## src/rtl/flash_cache_controller.sv

```systemverilog
// Read-only direct-mapped flash cache: combinational hits, whole-line fills from the QSPI side.
// Optional hit/miss counters are built when FLASH_CACHE_STATS_EN is defined.
module flash_cache_controller #(
  parameter int unsigned LINE_WORDS    = 4,
  parameter int unsigned LINES         = 8,
  parameter int unsigned ADDRESS_WIDTH = 24
) (
  input  logic                     wb_clk_i,
  input  logic                     wb_rst_ni,
  input  logic                     flashCache_readEnable,
  input  logic [ADDRESS_WIDTH-1:0] flashCache_address,
  input  logic [3:0]               flashCache_byteSelect,
  output logic [31:0]              flashCache_dataRead,
  output logic                     flashCache_busy,
  input  logic                     cache_flush,
  output logic                     flash_request,
  output logic [ADDRESS_WIDTH-1:0] flash_address,
  input  logic                     flash_dataValid,
  input  logic [31:0]              flash_data,
  output logic [15:0]              hit_count,
  output logic [15:0]              miss_count
);

  localparam int unsigned OffW = $clog2(LINE_WORDS);
  localparam int unsigned IdxW = $clog2(LINES);
  localparam int unsigned LoW  = OffW + 2;
  localparam int unsigned TagW = ADDRESS_WIDTH - LoW - IdxW;

  typedef enum logic [0:0] {StIdle, StFill} state_e;

  state_e                   state_q;
  logic [LINES-1:0]         valid_q;
  logic [TagW-1:0]          tag_q  [LINES];
  logic [31:0]              data_q [LINES][LINE_WORDS];
  logic                     flash_request_q;
  logic [ADDRESS_WIDTH-1:0] flash_address_q;
  logic [OffW-1:0]          cnt_q;
  logic                     abort_q;

  logic [OffW-1:0] req_off;
  logic [IdxW-1:0] req_idx;
  logic [TagW-1:0] req_tag;
  logic [IdxW-1:0] fill_idx;
  logic [TagW-1:0] fill_tag;
  logic            hit;
  logic            last_word;
  logic            unused_ok;

  assign req_off   = flashCache_address[LoW-1:2];
  assign req_idx   = flashCache_address[LoW+IdxW-1:LoW];
  assign req_tag   = flashCache_address[ADDRESS_WIDTH-1:LoW+IdxW];
  assign fill_idx  = flash_address_q[LoW+IdxW-1:LoW];
  assign fill_tag  = flash_address_q[ADDRESS_WIDTH-1:LoW+IdxW];
  assign unused_ok = ^{flashCache_byteSelect, flashCache_address[1:0], flash_address_q[LoW-1:0]};

  assign hit       = flashCache_readEnable && valid_q[req_idx] && (tag_q[req_idx] == req_tag);
  assign last_word = (state_q == StFill) && flash_dataValid && (cnt_q == OffW'(LINE_WORDS - 1));

  assign flashCache_busy     = flashCache_readEnable && ((state_q != StIdle) || !hit);
  assign flashCache_dataRead = hit ? data_q[req_idx][req_off] : 32'hFFFF_FFFF;
  assign flash_request       = flash_request_q;
  assign flash_address       = flash_address_q;

  always_ff @(posedge wb_clk_i or negedge wb_rst_ni) begin
    if (!wb_rst_ni) begin
      state_q         <= StIdle;
      valid_q         <= '0;
      flash_request_q <= 1'b0;
      flash_address_q <= '0;
      cnt_q           <= '0;
      abort_q         <= 1'b0;
      for (int i = 0; i < int'(LINES); i++) tag_q[i] <= '0;
    end else begin
      if (cache_flush) valid_q <= '0;
      unique case (state_q)
        StIdle: begin
          if (flashCache_readEnable && !hit) begin
            flash_address_q  <= {flashCache_address[ADDRESS_WIDTH-1:LoW], {LoW{1'b0}}};
            cnt_q            <= '0;
            abort_q          <= 1'b0;
            // Victim is invalidated up front so a partially filled line can never hit.
            valid_q[req_idx] <= 1'b0;
            flash_request_q  <= 1'b1;
            state_q          <= StFill;
          end
        end
        StFill: begin
          if (cache_flush) abort_q <= 1'b1;
          if (flash_dataValid) cnt_q <= cnt_q + 1'b1;
          if (last_word) begin
            flash_request_q   <= 1'b0;
            tag_q[fill_idx]   <= fill_tag;
            valid_q[fill_idx] <= !(abort_q || cache_flush);
            state_q           <= StIdle;
          end
        end
        default: state_q <= StIdle;
      endcase
    end
  end

  // Line storage needs no reset: valid bits gate every use of it.
  always_ff @(posedge wb_clk_i) begin
    if ((state_q == StFill) && flash_dataValid) data_q[fill_idx][cnt_q] <= flash_data;
  end

`ifdef FLASH_CACHE_STATS_EN
  logic [15:0] hit_count_q;
  logic [15:0] miss_count_q;
  logic        pending_q;

  // pending_q marks a read that already missed, so its eventual hit is not counted.
  always_ff @(posedge wb_clk_i or negedge wb_rst_ni) begin
    if (!wb_rst_ni) begin
      hit_count_q  <= '0;
      miss_count_q <= '0;
      pending_q    <= 1'b0;
    end else if (state_q == StIdle) begin
      if (!flashCache_readEnable) begin
        pending_q <= 1'b0;
      end else if (!hit) begin
        pending_q <= 1'b1;
        if (miss_count_q != 16'hFFFF) miss_count_q <= miss_count_q + 16'd1;
      end else begin
        pending_q <= 1'b0;
        if (!pending_q && (hit_count_q != 16'hFFFF)) hit_count_q <= hit_count_q + 16'd1;
      end
    end
  end

  assign hit_count  = hit_count_q;
  assign miss_count = miss_count_q;
`else
  assign hit_count  = 16'd0;
  assign miss_count = 16'd0;
`endif

endmodule

```

## config.mk

```make
export PLATFORM = asap7
export DESIGN_NAME = flash_cache_controller
export DESIGN_NICKNAME = d
export VERILOG_FILES = /design/src/rtl/flash_cache_controller.sv
export SDC_FILE = /design/constraint.sdc
export NUM_CORES = 1
export LEC_CHECK = 0
export BUFFER_PORTS_ARGS = -buffer_cell BUFx2_ASAP7_75t_R
export CELL_PAD_IN_SITES_DETAIL_PLACEMENT = 1
export CELL_PAD_IN_SITES_GLOBAL_PLACEMENT = 1
export CORE_ASPECT_RATIO = 1.1
export CORE_MARGIN = 0.5
export CORE_UTILIZATION = 35
export CORNER = TC
export DETAILED_ROUTE_END_ITERATION = 8
export GPL_TIMING_DRIVEN = 1
export PLACE_DENSITY_LB_ADDON = 0.1
export SYNTH_ARGS = -nofsm -noshare
export SYNTH_HDL_FRONTEND = slang
export SYNTH_SLANG_ARGS = --single-unit
```

## constraint.sdc

```tcl
# times in ps, capacitances in fF
create_clock -name wb_clk_i -period 1510 [get_ports wb_clk_i]
set_input_delay 302 -clock wb_clk_i [delete_from_list [all_inputs] [get_ports wb_clk_i]]
set_output_delay 302 -clock wb_clk_i [all_outputs]
set_load 5 [all_outputs]
```

# Yosys cells after proc, flatten, opt, wreduce, memory -nomap -nowiden
# Memory sizes are Yosys's and may differ from the RTL's.
# Index checks and enable logic that the tools add are counted.
classes:
  addsub: 1
  order_cmp: 10
  n_eq_ne: 6
  mux: 37
  bitwise_logic: 7
  n_reduce_logical: 19
op_table:
  columns: ["op", "count"]
  rows:
  - ["$bwmux 136", 1]
  - ["$mux 128", 1]
  - ["$mux 32", 4]
  - ["$bmux 32 s2", 1]
  - ["$demux 32 s2", 1]
  - ["$bmux 17 s3", 1]
  - ["$demux 17 s3", 1]
  - ["$mux 17", 3]
  - ["$mux 8", 3]
  - ["$eq 17x17->1", 1]
  - ["$pmux 8 s2", 1]
  - ["$logic_and 1x1->1", 10]
  - ["$mux 1", 10]
  - ["$reduce_and 2->1", 5]
  - ["$and 8x8->8", 1]
  - ["$bwmux 8", 1]
  - ["$ge 4x4->1 const B", 2]
  - ["$lt 3x4->1 const B", 2]
  - ["$not 3->4", 2]
  - ["$not 8->8", 1]
  - ["$demux 1 s3", 2]
  - ["$ge 3x1->1 const B", 2]
  - ["$ge 3x3->1 const B", 2]
  - ["$ne 2x2->1 const B", 3]
  - ["13 further kinds", 19]
word_totals:
  ff_bits: 169
  ram_bits: 1024
  input_bits: 65
  out_inout_bits: 90
  elab_cells: 95
  mem_count: 1
memory_table:
  columns: ["memory", "depth", "word_bits", "rd", "rd_ports_with_merged_regs", "write_ports", "line", "rtl"]
  rows:
  - ["data_q", 8, 128, 1, 0, 1, "34", "logic [31:0] data_q [LINES][LINE_WORDS];"]

# Longest topological paths before layout
# Gate-level depths: netlist of run 1.
depth:
  ltp_word: 10
  depth_mapped: 13
  ltp_nobuf: 9

# Worst setup path after synthesis of run 1
# No wires, ideal clock.
synth_timing:
  path_type: "input to output"
  start: "in flashCache_address[4]"
  end: "out flashCache_dataRead[10]"
  t_arrival_ps: 649.4
  t_required_ps: 1208.0
  path_slack_ps: 558.6
  path_stages: 13
  path_cell_list: "BUFx12f > INVx3 > BUFx12f > BUFx3 > NAND2x1 > AO33x2 > OR3x1 > AOI21x1 > AND5x1 > AND4x2 > NAND2x2 > BUFx3 > AO221x1"
synth_between:
  elab_chain_cells: 7
synth_lines:
  columns: ["element", "line", "rtl"]
  rows:
  - ["from (decl)", "11", "input logic [ADDRESS_WIDTH-1:0] flashCache_address,"]
  - ["$not 3->4 (implied by the code)", "56", "assign hit = flashCache_readEnable && valid_q[req_idx] && (tag_q[req_idx] == req_tag);"]
  - ["$bmux 17 s3", "56", null]
  - ["$mux 17 (implied by the code) (2 in series)", "56", null]
  - ["$eq 17x17->1", "56", null]
  - ["$logic_and 1x1->1", "56", null]
  - ["$mux 32 (*)", "60", "assign flashCache_dataRead = hit ? data_q[req_idx][req_off] : 32'hFFFF_FFFF;"]
  - ["to (decl)", "13", "output logic [31:0] flashCache_dataRead,"]
# Mark *: on every way between the ends. The rest lies on a longest branch, timed or not. The select of a mux whose other input is x is not followed.

# Worst setup path after layout of run 1
layout_timing:
  start: "in flashCache_address[4]"
  end: "out flashCache_dataRead[21]"
# Same word-level chain as after synthesis.

==> results.py, run 1 <==
metrics = {
    "yosys": {
        "syn_area_um2": 771,
        "synthSimpleGateAreaFrac": 0.187,
        "synth_comb_area_leader": "compound AO/OA/AOI/OAI gates",
        "synth_top_area_frac": 0.387,
        "yosysWarningCount": 1,
        "avgSynthCellArea_um2": 0.138,
        "ys_top_cells_by_area": "DFFHQNx1 (39%), AO21x1 (13%), NOR2x1 (12%), DFFASRHQNx1 (8.3%), BUFx2 (5.3%)",
        "synth_fa_ha_area_frac": 0,
        "ys_seq_area_frac": 0.470,
        "post-synth-top-count-cell": "AO21x1",
        "synth_xor_area_frac": 0.00378,
        "async_reset_ff_frac": 0.142,
        "synth_top_cells_by_count": "AO21x1 (1123), NOR2x1 (1040), DFFHQNx1 (1024), BUFx2 (560), OA211x2 (248)",
        "synth_cell_types": 47,
        "ys_seq_elements": 1193,
        "synth_top_area_cell": "DFFHQNx1",
        "synthCells": 5568,
        "synth_compound_gate_area_share": 0.274,
        "ys.flop_type": "DFFHQNx1",
    },
    "sta": {
        "clock_skew_ps": 10.6,
        "setup_viol": 0,
        "max_freq_mhz": 778,
        "rsz0062_at_grt": "no",
        "tns_ps": 0,
        "fin_crit_sh": 0.852,
        "maxSlewViolCount": 0,
        "worstMarginPinSlew_ps": 289,
        "relSlewSlack": 0.0976,
        "hold_viol": 0,
        "finalCriticalPeriod_ps": 1286,
    },
    "global_route": {
        "grt_usage": 0.123,
        "grt_pass1_wl_um": 33400,
        "overflow": 0,
        "grt_max_degree": 86,
        "grt_pass1_vias": 46784,
    },
    "detailed_routing": {
        "first_pass_iters": 4,
        "viasPerCell": 8.92,
        "vias": 53260,
        "drc": 0,
        "routed_wirelength_um": 24400,
        "ant_nets": 0,
        "routedWlPerCell_um": 4.08,
        "dr.first_iter.drc_count": 1438,
    },
    "power_and_ir_drop": {
        "seqPwrFrac": 0.493,
        "irDropWorstVdd_v": 0.00178,
        "p_sw_frac": 0.280,
        "power_uw": 4190,
        "power.internal_uw": 3020,
        "p_sw_uw": 1170,
        "power_frac_clock": 0.221,
        "p_leak_uw": 0.645,
        "combPwrFrac": 0.286,
        "p_per_area_mw_per_mm2": 5190,
    },
    "die": {
        "die_height_um": 50.2,
        "ioPinCount": 155,
        "die_w_um": 45.7,
        "dieArea_mm2": 0.00230,
        "initial_core_util": 0.351,
        "core_mm2": 0.00219,
        "num_rows": 182,
    },
    "place": {
        "hpwl_um": 13100,
        "place_congestion": 0.540,
        "place.port_buffers": 112,
    },
    "flow_run": {
        "max_cap_violations": 0,
    },
    "worst_setup_path": {
        "cp.arrival_ps": 984,
        "critPathRequiredTime_ps": 1208,
        "worstPathMaxFanout": 55,
        "rr_startpoint": "state_q",
        "rrSetupSlack_ps": 931,
        "timing_worst_setup_path_type": "in -> out",
        "r2r.worst_path.cells": 7,
        "start_kind": "input pin",
        "r2r_end": "data_q[1][61]",
        "worst_setup_path_end_kind": "primary output",
    },
    "run_status": {
        "status": "finished, final reports clean",
    },
    "clock_tree": {
        "cts-htree-levels": 3,
        "cts-root-buf": "BUFx16f",
        "clkSinkCount": 1193,
        "clock_latency_ps": 99,
        "clk_pin_slew_worst_paths_ps": 16,
        "cts_setup_buffers": 0,
        "cts-resized-gates": 0,
        "cts_tree": "built",
        "hold_buffers": 0,
        "clk_path_buf_depth": 3,
        "numCtsBuffers": 71,
    },
    "finish": {
        "area_growth_pct": 4.71,
        "drive_gt1_frac": 0.233,
        "n_antenna_cell": 0,
        "nNetsFinal": 5527,
        "final_util": 0.368,
    },
    "hold_path": {
        "whs_path_depth": 1,
        "hp-class": "reg -> reg",
        "hold_path_end": "tag_q[127]",
        "hp-start": "flash_address[15]",
    },
}
==> cells in the final DEF (no fill, tap or decap), drive strengths merged <==
cell / netlist / layout
AND2: 157 / 157
AND3: 52 / 52
AND4: 30 / 30
AND5: 1 / 1
AO21: 1123 / 1123
AO211: 1 / 1
AO221: 14 / 14
AO32: 11 / 11
AO33: 4 / 4
AOI21: 22 / 22
AOI211: 12 / 12
AOI221: 1 / 1
BUF: 585 / 316
CKINVDC: 0 / 2
DFFASRHQN: 169 / 169
DFFHQN: 1024 / 1024
INV: 133 / 146
NAND2: 232 / 232
NAND3: 2 / 2
NOR2: 1041 / 1041
NOR3: 2 / 2
OA21: 184 / 184
OA211: 248 / 248
OA22: 225 / 225
OA222: 46 / 46
OA33: 40 / 40
OAI21: 38 / 38
OAI22: 35 / 35
OR2: 24 / 24
OR3: 68 / 68
OR4: 19 / 19
OR5: 5 / 5
TIEHI: 1 / 169
TIELO: 1 / 36
XNOR2: 11 / 11
XOR2: 7 / 7
==> final cells by class <==
cell class                 instances  area, µm²
fill                           11839       1390
timing repair buffer             203       17.9
sequential                      1193        363
tie                              205       8.97
multi-input combinational       3655        358
inverter                         133       5.93
clock buffer                     113       38.2
clock inverter                    15       1.85
tap                              456       13.3
==> sequential cells by signal, indices dropped and copies added, names as in the netlist <==
register       flops
flash_request      1
abort_q            1
cnt_q              2
flash_address     20
valid_q            8
state_q            1
data_q          1024
tag_q            136
==> kinds of logic (layout without fill, tap and decap cells) <==
logic type | Yosys count | after routing
compound gates | 2004 | 2004
xor+xnor | 18 | 18
buf+inv | 718 | 464
flops | 1193 | 1193
other cells | 2 | 205
simple gates | 1633 | 1633
==> how the worst max path moves through the flow <==
| stage | slack [ps] | depth (start not counted) | startpoint | endpoint |
|---|---|---|---|---|
| floorplan | 559 | 13 | flashCache_address[4] | flashCache_dataRead[10] |
| global placement | 264 | 12 | flashCache_address[4] | flashCache_dataRead[21] |
| detailed placement | 264 | 12 | flashCache_address[4] | flashCache_dataRead[21] |
| CTS | 262 | 12 | flashCache_address[4] | flashCache_dataRead[21] |
| global route | 208 | 12 | flashCache_address[4] | flashCache_dataRead[21] |
| finish | 224 | 12 | flashCache_address[4] | flashCache_dataRead[21] |
==> per-stage QoR <==
stage	hold slack (ps)	cells	cell area, µm²	setup slack [ps]
3_3_place_gp	56.3	5844	767	264
5_1_grt	52.1	5973	807	208
3_5_place_dp	57.1	5845	767	264
4_1_cts	47.2	5973	807	262
2_1_floorplan	54.7	5771	780	559
6_report	49.9	5973	807	224
==> per-layer routing <==
layer | vias to the layer above | routed length, µm | global-route usage
M7 | - | 0 | 0
M6 | 0 | 12 | 0
M5 | 2 | 339 | 0.0152
M4 | 251 | 1520 | 0.0188
M3 | 2353 | 11800 | 0.255
M2 | 31950 | 10600 | 0.309
M1 | 18704 | - | -
==> worst max-delay path, cell delays in order <==
cell and delay (ps):
BUFx6f 22, INVx3 115, NAND2x1 67, OA22x2 44, OA211x2 39, XOR2x2 37
AND4x1 30, AND4x2 48, NAND2x2 51, BUFx3 61, AO221x1 41, BUFx2 30
==> power by group through the flow <==
| stage | Clock [µW] | Combinational [µW] | Sequential, µW |
|---|---|---|---|
| floorplan | 0 | 1090 | 2060 |
| global placement | 0 | 1180 | 2100 |
| detailed placement | 0 | 1190 | 2100 |
| CTS | 934 | 1200 | 2070 |
| global route | 961 | 1260 | 2090 |
| finish | 926 | 1200 | 2070 |
No activity file was read; power rests on OpenSTA's default activity.
==> run 2, diff against run 1 <==
==> constraint.sdc (replaced) <==
# times in ps, capacitances in fF
create_clock -name wb_clk_i -period 1510 [get_ports wb_clk_i]
set_input_delay 151 -clock wb_clk_i [delete_from_list [all_inputs] [get_ports wb_clk_i]]
set_output_delay 151 -clock wb_clk_i [all_outputs]
set_load 5 [all_outputs]
==> run 2 against run 1 <==
Against the previous run:
- routed wire length decreased by 0.19%
- core utilization fell by 0.088 points
- critical path depth is the same
- combinational power about the same
- first-iteration DRC count decreased by 21%
- largest cell class unchanged
==> results.py, run 2 (synthesized netlist as in run 1, its figures left out) <==
metrics = {
    "worst_setup_path": {
        "slowest_stage": "NAND2x1",
        "critPathCapture": "flashCache_dataRead[29]",
        "rrSetupSlack_ps": 947,
        "timing_worst_setup_path_type": "in -> out",
        "cp_cell_sequence": "BUFx6f -> NAND2x1 -> BUFx3 -> OR2x2 -> BUFx6f -> OA22x2 -> OA211x2 -> OA211x2 -> AO21x1 -> NAND2x1 -> AO21x1 -> BUFx2",
        "worstPathBufferInverterCount": 4,
        "r2r_end": "data_q[3][59]",
        "cp.arrival_ps": 925,
        "cp_num_cells": 12,
        "rr_startpoint": "state_q",
        "worst_setup_path_end_kind": "primary output",
        "startpoint": "flashCache_address[4]",
        "start_kind": "input pin",
        "r2r.worst_path.cells": 7,
        "worstPathMaxFanout": 59,
        "max_stage_delay_ps": 161,
        "cpLargestDelayFamily": "simple AND/OR/NAND/NOR gates",
        "critPathRequiredTime_ps": 1359,
    },
    "power_and_ir_drop": {
        "power_uw": 4190,
        "p_leak_uw": 0.642,
        "p_per_area_mw_per_mm2": 5200,
        "irDropWorstVdd_v": 0.00156,
    },
    "finish": {
        "largest-register": "data_q",
        "largest_reg_flops": 1024,
        "nNetsFinal": 5514,
        "final_cell_mix": "AO21x1 (1123), NOR2x1 (1040), DFFHQNx1 (1024), OA211x2 (248), NAND2x1 (230)",
        "drive_gt1_frac": 0.231,
        "area_growth_pct": 4.45,
        "n_antenna_cell": 0,
        "final_common_cell": "AO21x1",
    },
    "flow_run": {
        "max_cap_violations": 0,
    },
    "hold_path": {
        "hp-class": "reg -> reg",
    },
    "global_route": {
        "grt_usage": 0.123,
        "grt_max_degree": 90,
        "grt_pass1_wl_um": 33100,
        "grt_pass1_vias": 46493,
        "overflow": 0,
    },
    "sta": {
        "hold_viol": 0,
        "rsz0062_at_grt": "no",
        "setup_viol": 0,
        "tns_ps": 0,
        "max_freq_mhz": 930,
        "relSlewSlack": 0.0870,
        "maxSlewViolCount": 0,
        "finalCriticalPeriod_ps": 1076,
        "worstMarginPinSlew_ps": 292,
        "clock_skew_ps": 10.7,
        "fin_crit_sh": 0.712,
    },
    "die": {
        "num_rows": 182,
        "core_mm2": 0.00219,
        "die_w_um": 45.7,
        "die_height_um": 50.2,
        "initial_core_util": 0.351,
        "dieArea_mm2": 0.00230,
        "ioPinCount": 155,
    },
    "detailed_routing": {
        "m4WireLength_um": 1510,
        "drc": 0,
        "routed_wirelength_um": 24300,
        "m2_length_um": 10800,
        "dr.first_iter.drc_count": 1136,
        "ant_nets": 0,
        "viasPerCell": 8.95,
        "first_pass_iters": 4,
        "vias": 53375,
        "routedWlPerCell_um": 4.08,
        "wl_m3_um": 11800,
    },
    "clock_tree": {
        "clock_latency_ps": 98,
        "cts-resized-gates": 0,
        "clk_pin_slew_worst_paths_ps": 15,
        "clkSinkCount": 1193,
        "cts_tree": "built",
        "numCtsBuffers": 70,
        "cts-root-buf": "BUFx16f",
        "cts-htree-levels": 3,
        "cts_setup_buffers": 0,
        "hold_buffers": 0,
        "clk_path_buf_depth": 3,
    },
    "run_status": {
        "status": "finished, final reports clean",
    },
    "place": {
        "hpwl_um": 12700,
        "place_congestion": 0.539,
        "place.port_buffers": 112,
    },
}
## run 2: changes by cell type in the layout (fill, tap and decap cells not counted), sizes merged
cell,delta
INV,+8
CKINVDC,-2
BUF,-18
## run 2: how the worst min path moves through the flow
| stage | from | to | slack [ps] | cells past startpoint |
|---|---|---|---|---|
| 2_1_floorplan | valid_q[5] | valid_q[5] | 55 | 1 |
| 3_3_place_gp | valid_q[5] | valid_q[5] | 56 | 1 |
| 3_5_place_dp | flash_address[15] | tag_q[127] | 58 | 1 |
| 4_1_cts | flash_address[15] | tag_q[127] | 57 | 1 |
| 5_1_grt | valid_q[5] | valid_q[5] | 58 | 1 |
| 6_report | flash_address[15] | tag_q[127] | 57 | 1 |
## run 2: cell type report
cell class | count | area, µm²
Clock buffer | 107 | 37.7
Clock inverter | 21 | 1.84
Fill cell | 11814 | 1390
Inverter | 133 | 5.93
Multi-Input combinational cell | 3655 | 358
Sequential cell | 1193 | 363
Tap cell | 456 | 13.3
Tie cell | 205 | 8.97
Timing Repair Buffer | 191 | 16.5
## run 2: per-stage QoR
| step | hold WS [ps] | worst slack [ps] | utilization | cells | cell area (µm²) |
|---|---|---|---|---|---|
| CTS | 57.4 | 496 | 0.367 | 5961 | 805 |
| global route | 58.2 | 434 | 0.367 | 5961 | 805 |
| floorplan | 54.7 | 861 | - | 5771 | 780 |
| finish | 57.1 | 434 | 0.367 | 5961 | 805 |
| global placement | 56.4 | 489 | 0.349 | 5833 | 766 |
| detailed placement | 57.6 | 491 | 0.349 | 5833 | 766 |
## run 2: report_power, final
part / internal, µW / switching, µW
sequential: 1750 / 314
clock: 562 / 360
combinational: 699 / 499
total: 3020 / 1170
## run 2: layer usage
metal | GRT usage | vias up
M1 | - | 18679
M2 | 0.312 | 31996
M3 | 0.251 | 2457
M4 | 0.0179 | 241
M5 | 0.0140 | 2
M6 | 0 | 0
M7 | 0 | -
==> run 3, diff against run 2 <==
==> constraint.sdc (replaced) <==
# times in ps, capacitances in fF
create_clock -name wb_clk_i -period 1105 [get_ports wb_clk_i]
set_input_delay 110.5 -clock wb_clk_i [delete_from_list [all_inputs] [get_ports wb_clk_i]]
set_output_delay 110.5 -clock wb_clk_i [all_outputs]
set_load 5 [all_outputs]
==> run 3 against run 2 <==
Against the previous run:
- power grew 36%
- sequential power grew 37%
- via count grew 0.11%
- setup slack lost 190 ps
- hold slack lost 34 ps
- count of clock-buffer cells in the layout grew 3
- final cell count grew 0.15%
- clock skew grew 2.3 ps
- routed wire length grew 0.51%
- largest power group unchanged
==> results.py, run 3 (synthesized netlist as in run 1, its figures left out) <==
metrics = {
    "place": {
        "hpwl_um": 12900,
        "place_congestion": 0.541,
        "place.port_buffers": 112,
        "place_inst": 5843,
    },
    "worst_setup_path": {
        "r2r.worst_path.cells": 7,
        "worstPathBufferInverterCount": 4,
        "cp.arrival_ps": 751,
        "worstPathMaxFanout": 41,
        "critPathRequiredTime_ps": 995,
        "start_kind": "input pin",
        "path_common_cell": "BUFx3",
        "cp_num_cells": 12,
        "worst_setup_path_end_kind": "primary output",
        "cp_cell_sequence": "BUFx3 -> BUFx3 -> AND2x2 -> OA211x2 -> OR4x1 -> XNOR2x2 -> AND4x1 -> AND4x2 -> NAND2x2 -> BUFx3 -> OR3x1 -> BUFx2",
        "max_stage_delay_ps": 77,
        "slowest_stage": "BUFx3",
        "rr_startpoint": "state_q",
        "timing_worst_setup_path_type": "in -> out",
        "r2r_end": "data_q[3][61]",
        "cpLargestDelayFamily": "simple AND/OR/NAND/NOR gates",
        "rrSetupSlack_ps": 550,
    },
    "power_and_ir_drop": {
        "power_uw": 5700,
        "p_leak_uw": 0.643,
        "irDropWorstVdd_v": 0.00187,
        "p_per_area_mw_per_mm2": 7080,
    },
    "finish": {
        "nNetsFinal": 5526,
        "largest_reg_flops": 1024,
        "final_common_cell": "AO21x1",
        "largest-register": "data_q",
        "area_growth_pct": 4.51,
        "drive_gt1_frac": 0.232,
        "n_antenna_cell": 0,
        "stdcell_count": 5970,
        "final_cell_mix": "AO21x1 (1123), NOR2x1 (1040), DFFHQNx1 (1024), OA211x2 (248), NAND2x1 (230)",
    },
    "die": {
        "dieArea_mm2": 0.00230,
        "initial_core_util": 0.351,
        "num_rows": 182,
        "die_w_um": 45.7,
        "die_height_um": 50.2,
        "ioPinCount": 155,
        "core_mm2": 0.00219,
    },
    "detailed_routing": {
        "m4WireLength_um": 1570,
        "drc": 0,
        "routedWlPerCell_um": 4.09,
        "m2_length_um": 10600,
        "dr.first_iter.drc_count": 1194,
        "wl_m3_um": 11900,
        "viasPerCell": 8.95,
        "vias": 53433,
        "first_pass_iters": 6,
        "routed_wirelength_um": 24400,
        "ant_nets": 0,
    },
    "run_status": {
        "status": "finished, final reports clean",
    },
    "clock_tree": {
        "clock_latency_ps": 101,
        "cts-root-buf": "BUFx16f",
        "hold_buffers": 0,
        "cts_tree": "built",
        "numCtsBuffers": 71,
        "cts_setup_buffers": 0,
        "cts-resized-gates": 0,
        "clkSinkCount": 1193,
        "clk_path_buf_depth": 3,
        "clk_pin_slew_worst_paths_ps": 15,
        "cts-htree-levels": 3,
    },
    "global_route": {
        "grt_usage": 0.123,
        "overflow": 0,
        "grt_pass1_wl_um": 33400,
        "grt_pass1_vias": 47051,
        "grt_max_degree": 114,
    },
    "sta": {
        "hold_viol": 0,
        "setup_viol": 0,
        "maxSlewViolCount": 0,
        "relSlewSlack": 0.128,
        "finalCriticalPeriod_ps": 861,
        "tns_ps": 0,
        "rsz0062_at_grt": "no",
        "worstMarginPinSlew_ps": 279,
        "fin_crit_sh": 0.779,
        "clock_skew_ps": 12.9,
        "max_freq_mhz": 1160,
    },
    "hold_path": {
        "hp-class": "in -> async",
    },
    "flow_run": {
        "max_cap_violations": 0,
    },
}
==> run 3: changes by cell type in the layout (fill, tap and decap cells not counted), moves of 3 or more <==
cell / previous run / this run
BUFx2: 116 / 121
BUFx4f: 8 / 11
INVx3: 13 / 10
BUFx6f: 18 / 14
BUFx3: 61 / 72
==> run 3: per-stage QoR <==
stage           util  hold slack [ps]  setup slack [ps]  area (µm²)
2_1_floorplan      -             54.7               537         780
3_3_place_gp   0.349             56.7               252         767
3_5_place_dp   0.349             58.0               252         767
4_1_cts        0.367             22.6               251         805
5_1_grt        0.367             16.3               230         806
6_report       0.367             23.3               244         806
==> run 3: worst max path at each step <==
stage / startpoint / to
3_5_place_dp: flashCache_address[5] / flashCache_dataRead[22]
6_report: flashCache_address[5] / flashCache_dataRead[22]
3_3_place_gp: flashCache_address[5] / flashCache_dataRead[22]
4_1_cts: flashCache_address[5] / flashCache_dataRead[22]
5_1_grt: flashCache_address[5] / flashCache_dataRead[22]
2_1_floorplan: flashCache_address[4] / flashCache_dataRead[10]
==> run 3: final cells by class <==
cell class,count,area (µm²)
clock buffer,110,36.9
sequential,1193,363
inverter,133,5.93
tap,456,13.3
timing repair buffer,202,17.9
clock inverter,16,1.62
tie,205,8.97
multi-input combinational,3655,358
fill,11822,1390
==> run 3: metal layers <==
metal / part of all wire / global-route usage
M7: 0 / 0
M6: 0.00012 / 0
M5: 0.012 / 0.0141
M4: 0.064 / 0.0190
M3: 0.49 / 0.256
M2: 0.44 / 0.309
==> run 3: report_power, final <==
| group | switching (µW) | leakage (µW) | internal [µW] | total [µW] |
|---|---|---|---|---|
| sequential | 428 | 0.261 | 2400 | 2830 |
| clock | 488 | 0.0605 | 747 | 1240 |
| combinational | 684 | 0.321 | 955 | 1640 |
| total | 1600 | 0.643 | 4100 | 5700 |
==> run 3: worst register-to-register path: stages, from the launching register on <==
cell and delay [ps]:
DFFASRHQNx1 63, BUFx3 53, INVx1 62, AND4x1 68
AND2x2 86, BUFx3 85, NOR2x1 100, AO21x1 29
